===== src/rtl/tdm_pkg.sv =====
// Shared constants and slot type for the TDM voice scheduler.
package tdm_pkg;

  localparam int NUM_VOICES = 4;
  localparam int D_W        = 16;
  localparam int CHANBITS   = 2;

  localparam logic [D_W-1:0] MID_POINT = 16'h4000;

  typedef logic [CHANBITS-1:0] slot_t;

  function automatic slot_t next_slot(input slot_t s);
    return (s == slot_t'(NUM_VOICES - 1)) ? '0 : s + slot_t'(1);
  endfunction

endpackage


===== src/rtl/voice_sample_slot.sv =====
// One-entry sample buffer for a single voice; a take and a load in the same cycle keep it full.
module voice_sample_slot
  import tdm_pkg::*;
#(
  parameter int W = D_W
) (
  input  logic         clk,
  input  logic         rst_n,
  input  logic [W-1:0] sample_in,
  input  logic         valid,
  output logic         ready,
  input  logic         take,
  output logic         full,
  output logic [W-1:0] data
);

  logic         full_q, full_d;
  logic [W-1:0] data_q, data_d;
  logic         consume;
  logic         load;

  always_comb begin
    consume = take & full_q;
    ready   = ~full_q | consume;
    load    = valid & ready;
    full_d  = full_q;
    data_d  = data_q;
    if (load) begin
      full_d = 1'b1;
      data_d = sample_in;
    end else if (consume) begin
      full_d = 1'b0;
    end
  end

  always_ff @(posedge clk or negedge rst_n) begin
    if (!rst_n) begin
      full_q <= 1'b0;
      data_q <= '0;
    end else begin
      full_q <= full_d;
      data_q <= data_d;
    end
  end

  assign full = full_q;
  assign data = data_q;

endmodule


===== src/rtl/tdm_voice_scheduler.sv =====
// Round-robin TDM scheduler: one voice per dsp_clk slot, gate changes applied at frame wrap.
// Optional saturating underrun counter enabled by defining TDM_UNDERRUN_CTR_EN.
module tdm_voice_scheduler
  import tdm_pkg::*;
#(
  parameter int NUM_VOICES = tdm_pkg::NUM_VOICES,
  parameter int D_W        = tdm_pkg::D_W,
  parameter int CHANBITS   = tdm_pkg::CHANBITS
) (
  input  logic                      dsp_clk,
  input  logic                      dsp_rst_n,
  input  logic                      dsp_enable,
  input  logic [NUM_VOICES*D_W-1:0] voice_sample_in,
  input  logic [NUM_VOICES-1:0]     voice_valid,
  output logic [NUM_VOICES-1:0]     voice_ready,
  input  logic [NUM_VOICES-1:0]     gate_set,
  input  logic [NUM_VOICES-1:0]     gate_clr,
  output logic [NUM_VOICES-1:0]     gate_mask,
  output logic [CHANBITS-1:0]       chan_out,
  output logic                      chan_en_out,
  output logic [D_W-1:0]            data_out,
`ifdef TDM_UNDERRUN_CTR_EN
  input  logic                      underrun_clr,
  output logic [7:0]                underrun_count,
`endif
  output logic                      frame_start
);

  slot_t                  slot_q, slot_d;
  logic [CHANBITS-1:0]    chan_q, chan_d;
  logic                   en_q, en_d;
  logic [D_W-1:0]         data_q, data_d;
  logic                   fs_q, fs_d;

  logic [NUM_VOICES-1:0]  gate_mask_q, gate_mask_d;
  logic [NUM_VOICES-1:0]  pend_set_q, pend_set_d;
  logic [NUM_VOICES-1:0]  pend_clr_q, pend_clr_d;
  logic [NUM_VOICES-1:0]  set_acc, clr_acc;
  logic                   frame_wrap;

  logic [NUM_VOICES-1:0]  buf_take;
  logic [NUM_VOICES-1:0]  buf_full;
  logic [D_W-1:0]         buf_data [NUM_VOICES];

  // A voice is drained only on its own slot, and only while gated on.
  always_comb begin
    for (int i = 0; i < NUM_VOICES; i++) begin
      buf_take[i] = dsp_enable & (slot_q == slot_t'(i)) & gate_mask_q[i];
    end
  end

  for (genvar g = 0; g < NUM_VOICES; g++) begin : g_slot
    voice_sample_slot #(
      .W(D_W)
    ) u_slot (
      .clk      (dsp_clk),
      .rst_n    (dsp_rst_n),
      .sample_in(voice_sample_in[g*D_W +: D_W]),
      .valid    (voice_valid[g]),
      .ready    (voice_ready[g]),
      .take     (buf_take[g]),
      .full     (buf_full[g]),
      .data     (buf_data[g])
    );
  end

  always_comb begin
    slot_d = slot_q;
    chan_d = chan_q;
    en_d   = 1'b0;
    data_d = data_q;
    fs_d   = fs_q;
    if (dsp_enable) begin
      slot_d = next_slot(slot_q);
      chan_d = slot_q;
      en_d   = gate_mask_q[slot_q] & buf_full[slot_q];
      data_d = en_d ? buf_data[slot_q] : MID_POINT;
      fs_d   = (slot_q == '0);
    end
  end

  // Newest request per bit wins; a set and clear landing together resolve to clear.
  always_comb begin
    set_acc     = (pend_set_q | gate_set) & ~gate_clr;
    clr_acc     = (pend_clr_q & ~gate_set) | gate_clr;
    frame_wrap  = dsp_enable & (slot_q == slot_t'(NUM_VOICES - 1));
    gate_mask_d = gate_mask_q;
    pend_set_d  = set_acc;
    pend_clr_d  = clr_acc;
    if (frame_wrap) begin
      gate_mask_d = (gate_mask_q | set_acc) & ~clr_acc;
      pend_set_d  = '0;
      pend_clr_d  = '0;
    end
  end

  always_ff @(posedge dsp_clk or negedge dsp_rst_n) begin
    if (!dsp_rst_n) begin
      slot_q      <= '0;
      chan_q      <= '0;
      en_q        <= 1'b0;
      data_q      <= '0;
      fs_q        <= 1'b0;
      gate_mask_q <= '0;
      pend_set_q  <= '0;
      pend_clr_q  <= '0;
    end else begin
      slot_q      <= slot_d;
      chan_q      <= chan_d;
      en_q        <= en_d;
      data_q      <= data_d;
      fs_q        <= fs_d;
      gate_mask_q <= gate_mask_d;
      pend_set_q  <= pend_set_d;
      pend_clr_q  <= pend_clr_d;
    end
  end

`ifdef TDM_UNDERRUN_CTR_EN
  logic [7:0] underrun_q, underrun_d;
  logic       underrun_evt;

  // Clear takes priority over a coincident underrun.
  always_comb begin
    underrun_evt = dsp_enable & gate_mask_q[slot_q] & ~buf_full[slot_q];
    underrun_d   = underrun_q;
    if (underrun_clr) begin
      underrun_d = '0;
    end else if (underrun_evt && (underrun_q != 8'hFF)) begin
      underrun_d = underrun_q + 8'd1;
    end
  end

  always_ff @(posedge dsp_clk or negedge dsp_rst_n) begin
    if (!dsp_rst_n) begin
      underrun_q <= '0;
    end else begin
      underrun_q <= underrun_d;
    end
  end

  assign underrun_count = underrun_q;
`endif

  assign chan_out    = chan_q;
  assign chan_en_out = en_q;
  assign data_out    = data_q;
  assign frame_start = fs_q;
  assign gate_mask   = gate_mask_q;

endmodule

===== config.mk =====
export PLATFORM = asap7
export DESIGN_NAME = tdm_voice_scheduler
export DESIGN_NICKNAME = d
export VERILOG_FILES = /design/src/rtl/tdm_pkg.sv /design/src/rtl/voice_sample_slot.sv /design/src/rtl/tdm_voice_scheduler.sv
export SDC_FILE = /design/constraint.sdc
export NUM_CORES = 1
export LEC_CHECK = 0
export BUFFER_PORTS_ARGS = -buffer_cell BUFx2_ASAP7_75t_R
export CAP_MARGIN = 20
export CELL_PAD_IN_SITES_DETAIL_PLACEMENT = 0
export CELL_PAD_IN_SITES_GLOBAL_PLACEMENT = 1
export CORE_ASPECT_RATIO = 0.7
export CORE_MARGIN = 2
export CORE_UTILIZATION = 44
export CORNER = BC
export DETAILED_ROUTE_END_ITERATION = 10
export PLACE_DENSITY_LB_ADDON = 0.1
export SLEW_MARGIN = 20
export SYNTH_ARGS = -nofsm -noshare
export SYNTH_HDL_FRONTEND = slang
export SYNTH_SLANG_ARGS = --single-unit
export TNS_END_PERCENT = 5

===== constraint.sdc =====
# times in ps, capacitances in fF
create_clock -name dsp_clk -period 295 [get_ports dsp_clk]
set_input_delay 14.75 -clock dsp_clk [delete_from_list [all_inputs] [get_ports dsp_clk]]
set_output_delay 14.75 -clock dsp_clk [all_outputs]
set_load 1 [all_outputs]

# ---- Yosys cells after proc, flatten, opt, wreduce, memory -nomap -nowiden
# Index checks and enable logic that the tools add are counted.
dict set report totals {
  output_inout_bits 28
  romBits 0
  n_memories 0
  ram_bits 0
  ff_bits 102
  latch_bits 0
  in_bits 79
}
dict set report classes {
  n_shift 0
  n_mux 20
  reduce_logical 5
  multipliers 0
  addsub 1
  bitwise 35
  n_div 0
  order_cmp 2
  eq_ne 3
}
# cell count
set op_table {}
lappend op_table {{2-to-1 mux 16 bit} 3}
lappend op_table {{binary-select mux 16 bit (select 2 bit)} 1}
lappend op_table {{AND 1 bit} 17}
lappend op_table {{AND 4 bit} 3}
lappend op_table {{NOT 4 bit} 3}
lappend op_table {{OR 4 bit} 3}
lappend op_table {{2-to-1 mux 1 bit} 11}
lappend op_table {{2-to-1 mux 4 bit} 2}
lappend op_table {{nonzero test 2 bit} 4}
lappend op_table {{binary-select mux 1 bit (select 2 bit)} 2}
lappend op_table {{equality test 2 bit (second input constant)} 2}
lappend op_table {{NOT 1 bit} 4}
lappend op_table {{OR 1 bit} 4}
lappend op_table {{>= comparator 3 bit (second input constant)} 1}
lappend op_table {{< comparator 2 x 3 -> 1 bit (second input constant)} 1}
lappend op_table {{NOT 2 -> 3 bit} 1}
lappend op_table {{adder 2 x 1 -> 2 bit (second input constant)} 1}
lappend op_table {{equality test 2 x 1 -> 1 bit (second input constant)} 1}
lappend op_table {{zero test 2 bit} 1}
lappend op_table {{2-to-1 mux 2 bit} 1}

# ---- Longest topological paths before layout
# Gate-level depths: netlist (run 1).
dict set report depth {
  ltp_word 7
  depth_mapped 6
  ltp_nobuf 4
}

# ---- Cells and area by module
# From an unflattened synthesis (run 1), not the netlist that was laid out.
dict set report hier_totals {
  hier_cells 566
  area_unflattened_um2 78.601
}
# mod n_inst area_per_inst_um2 cells_per_inst
set by_module_without_submodules {}
lappend by_module_without_submodules {voice_sample_slot 4 11.795 77}
lappend by_module_without_submodules {tdm_voice_scheduler 1 31.420 258}

# ---- Worst setup path after synthesis (run 1)
# Ideal clock, no wire load.
dict set report synth_path {
  kind {register to register}
  start {register slot_q[1]}
  end {register g_slot[1].u_slot.data_q[11]}
  synth_period_minus_slack_ps 178.3
  path_buffers 2
  setup_slack_ps 116.7
  stages_incl_launch_ff 7
  arrival_ps 163.6
  cell_sequence {DFFASRHQNx1 -> AND2x2 -> AO21x1 -> BUFx3 -> NAND2x2 -> BUFx3 -> OA21x2}
}
dict set report synth_via {
  elab_chain_cells 6
}
# element line_no
set synth_lines {}
lappend synth_lines {{start: declaration} tdm_voice_scheduler.sv:29} ;# slot_t slot_q, slot_d;
lappend synth_lines {{start signal: assignment} tdm_voice_scheduler.sv:108} ;# slot_q <= slot_d;
lappend synth_lines {{equality test 2 x 1 -> 1 bit} tdm_voice_scheduler.sv:48} ;# buf_take[i] = dsp_enable & (slot_q == slot_t'(i)) & gate_mask_q[i];
lappend synth_lines {{AND 1 bit (2 in a row)} tdm_voice_scheduler.sv:48}
lappend synth_lines {{AND 1 bit} voice_sample_slot.sv:23} ;# consume = take & full_q;
lappend synth_lines {{OR 1 bit} voice_sample_slot.sv:24} ;# ready = ~full_q | consume;
lappend synth_lines {{AND 1 bit} voice_sample_slot.sv:25} ;# load = valid & ready;
lappend synth_lines {{end signal: assignment} voice_sample_slot.sv:42} ;# data_q <= data_d;
lappend synth_lines {{end: declaration} voice_sample_slot.sv:18} ;# logic [W-1:0] data_q, data_d;
# Every way passes these cells.
# A chain may end at the register's enable or synchronous reset.

# ---- Worst setup path in the final report (run 1)
dict set report layout_path {
  start {register slot_q[1]}
  end {output port voice_ready[2]}
}
dict set report layout_via {
  elab_chain_cells 5
}
# element line_no
set layout_lines {}
lappend layout_lines {{equality test 2 bit} tdm_voice_scheduler.sv:48}
lappend layout_lines {{AND 1 bit (2 in a row)} tdm_voice_scheduler.sv:48}
lappend layout_lines {{AND 1 bit} voice_sample_slot.sv:23}
lappend layout_lines {{OR 1 bit} voice_sample_slot.sv:24}
lappend layout_lines {{end: declaration} tdm_voice_scheduler.sv:15} ;# output logic [NUM_VOICES-1:0] voice_ready,
# Every way passes these cells.

==> impl_metrics.env, run 1 <==
export IMPL_cts_clk_slew_worst_paths_ps=21
export IMPL_comb_power_share_pct=46.7
export IMPL_p_sw_share_pct=34.6
export IMPL_overflow=0
export IMPL_tightest_slew_ps=128
export IMPL_worst_path_max_fanout=19
export IMPL_cts_sinks=102
export IMPL_wl_per_cell_um=1.90
export IMPL_reg2reg_slack_ps=42
export IMPL_htreeDepth=3
export IMPL_core_sq_um=170
export IMPL_maxCapViolCount=0
export IMPL_grtUsagem2_pct=17.5
export IMPL_cp_data_required_time_ps=280
export IMPL_grt_start_max_net_pins=77
export IMPL_synth_seq_area_share_pct=49.9
export IMPL_end_kind="primary output"
export IMPL_critPathKind="reg2out"
export IMPL_synth_top_area_cell="DFFASRHQNx1"
export IMPL_fin_cells=949
export IMPL_relSlewSlack_pct=60.1
export IMPL_dieArea_sq_um=300
export IMPL_die_width_um=19.9
export IMPL_drc_errors=0
export IMPL_period_minus_slack_ps=276
export IMPL_syn_to_final_growth_pct=31.8
export IMPL_synth_area_sq_um=77.5
export IMPL_p_sw_mw=0.827
export IMPL_post_place_ws_ps=47.3
export IMPL_critPathArrivalTime_ps=261
export IMPL_synthCells=531
export IMPL_max_freq_mhz=3620
export IMPL_cts_tree="done"
export IMPL_ios=107
export IMPL_postRouteAntennaNets=0
export IMPL_synth_flop_cell="DFFASRHQNx1"
export IMPL_hp_class="in2reg"
export IMPL_drt_iter0_drc=134
export IMPL_start_util_pct=45.5
export IMPL_grt_use_m4_pct=2.46
export IMPL_layout_drive_gt1_share_pct=47.2
export IMPL_avgSynthCellArea_sq_um=0.146
export IMPL_io_buffer_count=106
export IMPL_clk_latency_ps=51
export IMPL_peakVddDrop_uv=7340
export IMPL_grt_pass1_wl_um=2900
export IMPL_fin_crit_sh_pct=93.5
export IMPL_crit_path_start_kind="register"
export IMPL_die_height_um=15.1
export IMPL_fin_area_sq_um=102
export IMPL_seq_power_share_pct=38.8
export IMPL_place_inst=783
export IMPL_final_max_slew_viol_count=0
export IMPL_rsz0062_at_grt="false"
export IMPL_n_antenna_cell=0
export IMPL_clockPowerShare_pct=14.5
export IMPL_cts_buffer_depth=2
export IMPL_status="complete, no violations"
export IMPL_num_rows=40
export IMPL_grt_busiest_layer="M2"
export IMPL_grt_pass1_vias=5790
export IMPL_synthTopCellsByCount="103 x INVx1, 102 x DFFASRHQNx1, 47 x AO21x1, 47 x OA211x2, 42 x OA21x2"
export IMPL_drt_total_wl_um=1800
export IMPL_num_vias=6042
export IMPL_postLayoutCoreUtil_pct=59.9
export IMPL_ys_ff_latch=102
export IMPL_post_cts_resized=0
export IMPL_finalPower_mw=2.39
export IMPL_synthTopCellsByArea="DFFASRHQNx1 50%, OA211x2 7.1%, INVx1 5.8%, OA21x2 5.5%, AO21x1 5.3%"
export IMPL_first_pass_iters=3
export IMPL_grt_total_usage_pct=7.35
export IMPL_fillers=967
export IMPL_gp_congestion=0.557
export IMPL_final_nets=943
export IMPL_power_internal_mw=1.56
export IMPL_yosys_warnings=1
export IMPL_synth_most_common_cell="INVx1"
export IMPL_cellPowerDensity_mw_per_mm2=23400
export IMPL_dp_hpwl_um=1320
export IMPL_synth_top_area_share_pct=49.9
export IMPL_cts_setup_buffers=0
export IMPL_leakage_nw=47.7
export IMPL_tns_ps=0
export IMPL_ys_async_sr_fraction_pct=100
export IMPL_finalSetupViolCount=0
export IMPL_yosysUniqueCellTypes=31
export IMPL_gr_usage_m3_pct=13.9
export IMPL_hold_buffers=147
export IMPL_via_per_inst=6.37
export IMPL_fin_ws_ps=19.0
export IMPL_hold_violations=0
export IMPL_root_buffer="BUFx4"
export IMPL_place_area_sq_um=89.0
export IMPL_hold_worst_slack_ps=3.46
export IMPL_fin_skew_ps=4.35
export IMPL_cts_buffers=9
cell usage in the layout (no fill, tap or decap), types with 9 or more instances in the layout:
cell type    count
BUFx2          257
INVx1          103
DFFASRHQNx1    102
TIEHIx1        102
AO21x1          47
OA211x2         47
OA21x2          42
NAND2x1         40
AND3x1          36
AO211x2         16
AO22x1          10
AO21x2           9
BUFx4            9
worst max-delay path, cell delays in order, from the launching register on:
cell,delay [ps]
DFFASRHQNx1,66
INVx2,34
AND4x1,63
OR2x2,28
BUFx2,14
path summary, 6_finish.rpt:
path / from / endpoint / cells after the start
setup / recovery: slot_q[1]$_DFFE_PN0P_ / voice_ready[2] / 4
hold / removal: voice_valid[2] / g_slot[2].u_slot.full$_DFFE_PN0P_ / 4
setup reg to reg: slot_q[0]$_DFFE_PN0P_ / g_slot[1].u_slot.data[14]$_DFFE_PN0P_ / 5
hold reg to reg: data_out[14]$_DFFE_PN0P_ / data_out[14]$_DFFE_PN0P_ / 1
max in group asynchronous: dsp_rst_n / g_slot[3].u_slot.data[2]$_DFFE_PN0P_ / 5
min in group asynchronous: dsp_rst_n / g_slot[2].u_slot.data[11]$_DFFE_PN0P_ / 5
cell type report:
type	instances	area, sq um	share of cell area [%]
inverter	105	4.62	4.53
multi-input combinational	282	30.6	30.0
tap	80	2.33	2.29
tie	102	4.46	4.37
sequential	102	38.7	37.9
clock buffer	15	2.04	2.00
timing repair buffer	262	19.3	18.9
clock inverter	1	0.0729	0.0714
routing by layer:
metal	routed length (um)	part of all wire, %	vias up
M7	0	0	-
M6	0	0	0
M5	81	4.5	0
M4	145	8.1	66
M3	827	46	301
M2	747	41	3350
M1	-	-	2325
kinds of logic after synthesis:
group | Yosys count | synth area share, %
AO/OA/AOI/OAI | 185 | 28.2
buffers and inverters | 146 | 10.6
flip-flops | 102 | 49.9
AND/OR/NAND/NOR | 96 | 11.0
XOR/XNOR | 1 | 0.207
other | 1 | 0.0565
power by group through the flow:
stage	combinational, mW	clock, mW	sequential [mW]
after global routing	1.17	0.363	0.939
after CTS	1.12	0.351	0.928
after detailed placement	1.07	0	0.944
after floorplan	0.946	0	0.915
after global placement	1.06	0	0.943
final	1.12	0.347	0.927
flip-flops by register name, summed over array words and instances, names as in the netlist:
signal and flops:
chan_en_out 1, chan_out 2, data_out 16, frame_start 1, g_slot.u_slot.data 64, g_slot.u_slot.full 4
gate_mask 4, pend_clr_q 4, pend_set_q 4, slot_q 2
(Power assumes the default switching activity.)
==> run 2, diff against run 1 <==
--- a/config.mk
+++ b/config.mk
@@ -5,6 +5,7 @@
 export SDC_FILE = /design/constraint.sdc
 export NUM_CORES = 1
 export LEC_CHECK = 0
+export ABC_AREA = 1
 export BUFFER_PORTS_ARGS = -buffer_cell BUFx2_ASAP7_75t_R
 export CAP_MARGIN = 20
 export CELL_PAD_IN_SITES_DETAIL_PLACEMENT = 0
==> impl_metrics.env, run 2 <==
export IMPL_n_antenna_cell=0
export IMPL_ios=107
export IMPL_period_minus_slack_ps=278
export IMPL_end_kind="primary output"
export IMPL_fin_cells=1123
export IMPL_grt_pass1_wl_um=3340
export IMPL_finalSetupViolCount=0
export IMPL_yosysUniqueCellTypes=29
export IMPL_synth_seq_area_share_pct=42.1
export IMPL_relSlewSlack_pct=53.5
export IMPL_cts_sinks=102
export IMPL_start_util_pct=45.0
export IMPL_fin_skew_ps=4.50
export IMPL_cts_buffers=9
export IMPL_root_buffer="BUFx4"
export IMPL_die_width_um=21.3
export IMPL_htreeDepth=3
export IMPL_place_area_sq_um=104
export IMPL_syn_to_final_growth_pct=29.8
export IMPL_leakage_nw=56.4
export IMPL_cellPowerDensity_mw_per_mm2=22900
export IMPL_peakVddDrop_uv=5580
export IMPL_wl_m4_um=148
export IMPL_avgSynthCellArea_sq_um=0.139
export IMPL_synthTopCellsByCount="126 x INVx1, 116 x OAI21x1, 106 x NAND2x1, 102 x DFFASRHQNx1, 49 x NAND3x1"
export IMPL_grt_start_max_net_pins=37
export IMPL_layout_common_cells="281 x BUFx2, 126 x INVx1, 116 x OAI21x1"
export IMPL_via_per_inst=5.93
export IMPL_num_vias=6660
export IMPL_postRouteAntennaNets=0
export IMPL_critPathArrivalTime_ps=263
export IMPL_cts_tree="done"
export IMPL_slowest_stage="DFFASRHQNx1"
export IMPL_critPathMostFrequentCell="BUFx3"
export IMPL_cts_clk_slew_worst_paths_ps=25
export IMPL_io_buffer_count=106
export IMPL_synth_flop_cell="DFFASRHQNx1"
export IMPL_tns_ps=0
export IMPL_synth_top_area_cell="DFFASRHQNx1"
export IMPL_layout_drive_gt1_share_pct=34.2
export IMPL_grt_pass1_vias=6390
export IMPL_hold_worst_slack_ps=2.23
export IMPL_post_cts_resized=0
export IMPL_status="complete, no violations"
export IMPL_cts_setup_buffers=0
export IMPL_hp_class="in2reg"
export IMPL_yosys_warnings=1
export IMPL_multi_input_area_sq_um=43.4
export IMPL_cp_data_required_time_ps=280
export IMPL_synthCells=661
export IMPL_crit_path_start_kind="register"
export IMPL_place_inst=932
export IMPL_maxCapViolCount=0
export IMPL_critPathKind="reg2out"
export IMPL_drt_iter0_drc=182
export IMPL_final_max_slew_viol_count=0
export IMPL_dieArea_sq_um=342
export IMPL_ys_ff_latch=102
export IMPL_wl_m3_um=927
export IMPL_hold_violations=0
export IMPL_clk_latency_ps=52
export IMPL_finalPower_mw=2.73
export IMPL_max_freq_mhz=3600
export IMPL_wl_per_cell_um=1.85
export IMPL_fillers=1133
export IMPL_cp_slowest_stage_delay_ps=64
export IMPL_worst_path_max_fanout=23
export IMPL_drc_errors=0
export IMPL_drt_total_wl_um=2080
export IMPL_num_rows=44
export IMPL_synth_most_common_cell="INVx1"
export IMPL_cts_buffer_depth=2
export IMPL_die_height_um=16.1
export IMPL_fin_area_sq_um=119
export IMPL_fin_crit_sh_pct=94.2
export IMPL_tightest_slew_ps=149
export IMPL_gp_congestion=0.560
export IMPL_core_sq_um=204
export IMPL_grt_total_usage_pct=7.45
export IMPL_layout_commonest_cell="BUFx2"
export IMPL_final_nets=1109
export IMPL_cp_cell_sequence="BUFx3 -> NAND3x1 -> OAI21x1 -> BUFx3 -> BUFx2"
export IMPL_first_pass_iters=4
export IMPL_synth_area_sq_um=91.9
export IMPL_dp_hpwl_um=1590
export IMPL_synthTopCellsByArea="DFFASRHQNx1 42%, OAI21x1 15%, NAND2x1 10%, NAND3x1 8.6%, INVx1 6.0%"
export IMPL_rsz0062_at_grt="false"
export IMPL_synth_top_area_share_pct=42.1
export IMPL_drt_m2_wl_um=930
export IMPL_ys_async_sr_fraction_pct=100
export IMPL_seq_area_sq_um=38.7
export IMPL_overflow=0
export IMPL_largest_reg_flops=64
## run 2: changes by cell type in the layout (fill, tap and decap cells not counted), sizes merged, moves of 33 or more
cell and change:
OA211 -46, AO21 -52, NAND3 +49, NAND2 +84
NOR2 +42, AND3 -33, OAI21 +114, OA21 -36
## run 2: critical path: cells and delay by family, from the launching register on
kind	cells	cell delay (ps)
flops	1	64
buf+inv	3	100
compound gates	1	9
simple gates	1	26
## run 2: path summary, 6_finish.rpt
path / startpoint / to / slack [ps] / cells past startpoint
worst min register to register: g_slot[3].u_slot.data[14]$_DFFE_PN0P_ / g_slot[3].u_slot.data[14]$_DFFE_PN0P_ / 45 / 3
worst max-delay path: slot_q[1]$_DFFE_PN0P_ / voice_ready[1] / 17 / 5
min in group asynchronous: dsp_rst_n / g_slot[1].u_slot.full$_DFFE_PN0P_ / 4 / 3
max in group asynchronous: dsp_rst_n / g_slot[2].u_slot.data[4]$_DFFE_PN0P_ / 212 / 4
worst min-delay path: voice_valid[2] / g_slot[2].u_slot.data[2]$_DFFE_PN0P_ / 2 / 3
worst max register to register: slot_q[0]$_DFFE_PN0P_ / data_out[15]$_DFFE_PN0P_ / 59 / 6
## run 2: stage by stage
step	setup WS [ps]	utilization [%]
after floorplan	106	-
after global placement	73.0	51.1
after detailed placement	70.4	51.1
after CTS	13.6	58.3
after global routing	5.02	58.5
final	17.1	58.5
## run 2: report_power, final
group          leakage (nW)  switching, mW  internal, mW
Clock                  1.20          0.194        0.0918
Sequential             11.5          0.165         0.801
Combinational          43.7          0.948         0.534
Total                  56.4           1.31          1.43
## run 2: layout make-up
cell class,instances,share of cell area (%)
Clock buffer,9,0.770
Clock inverter,7,1.08
Inverter,130,4.99
Multi-Input combinational cell,388,36.4
Sequential cell,102,32.4
Tap cell,88,2.15
Tie cell,102,3.74
Timing Repair Buffer,297,18.4
## run 2: routing by layer
metal / part of all wire, % / up-vias / track usage (%)
M4: 7.1 / 63 / 2.22
M5: 3.4 / 0 / 1.90
M3: 45 / 289 / 13.5
M2: 45 / 3645 / 18.8
M1: - / 2663 / -
M7: 0 / - / 0
M6: 0 / 0 / 0
## run 2: logic make-up (layout without fill, tap and decap cells)
logic type / count (synthesis) / in the layout / share of synthesized area (%)
compound gates: 153 / 153 / 19.3
xor+xnor: 2 / 2 / 0.349
buf+inv: 170 / 443 / 10.6
flops: 102 / 102 / 42.1
other cells: 1 / 102 / 0.0476
simple gates: 233 / 233 / 27.6
## run 2: timing repair
item / in CTS / in global routing
hold buffers: 172 / 3
hold endpoints to repair: 115 / 3
endpoints found under the setup margin: 0 / 0
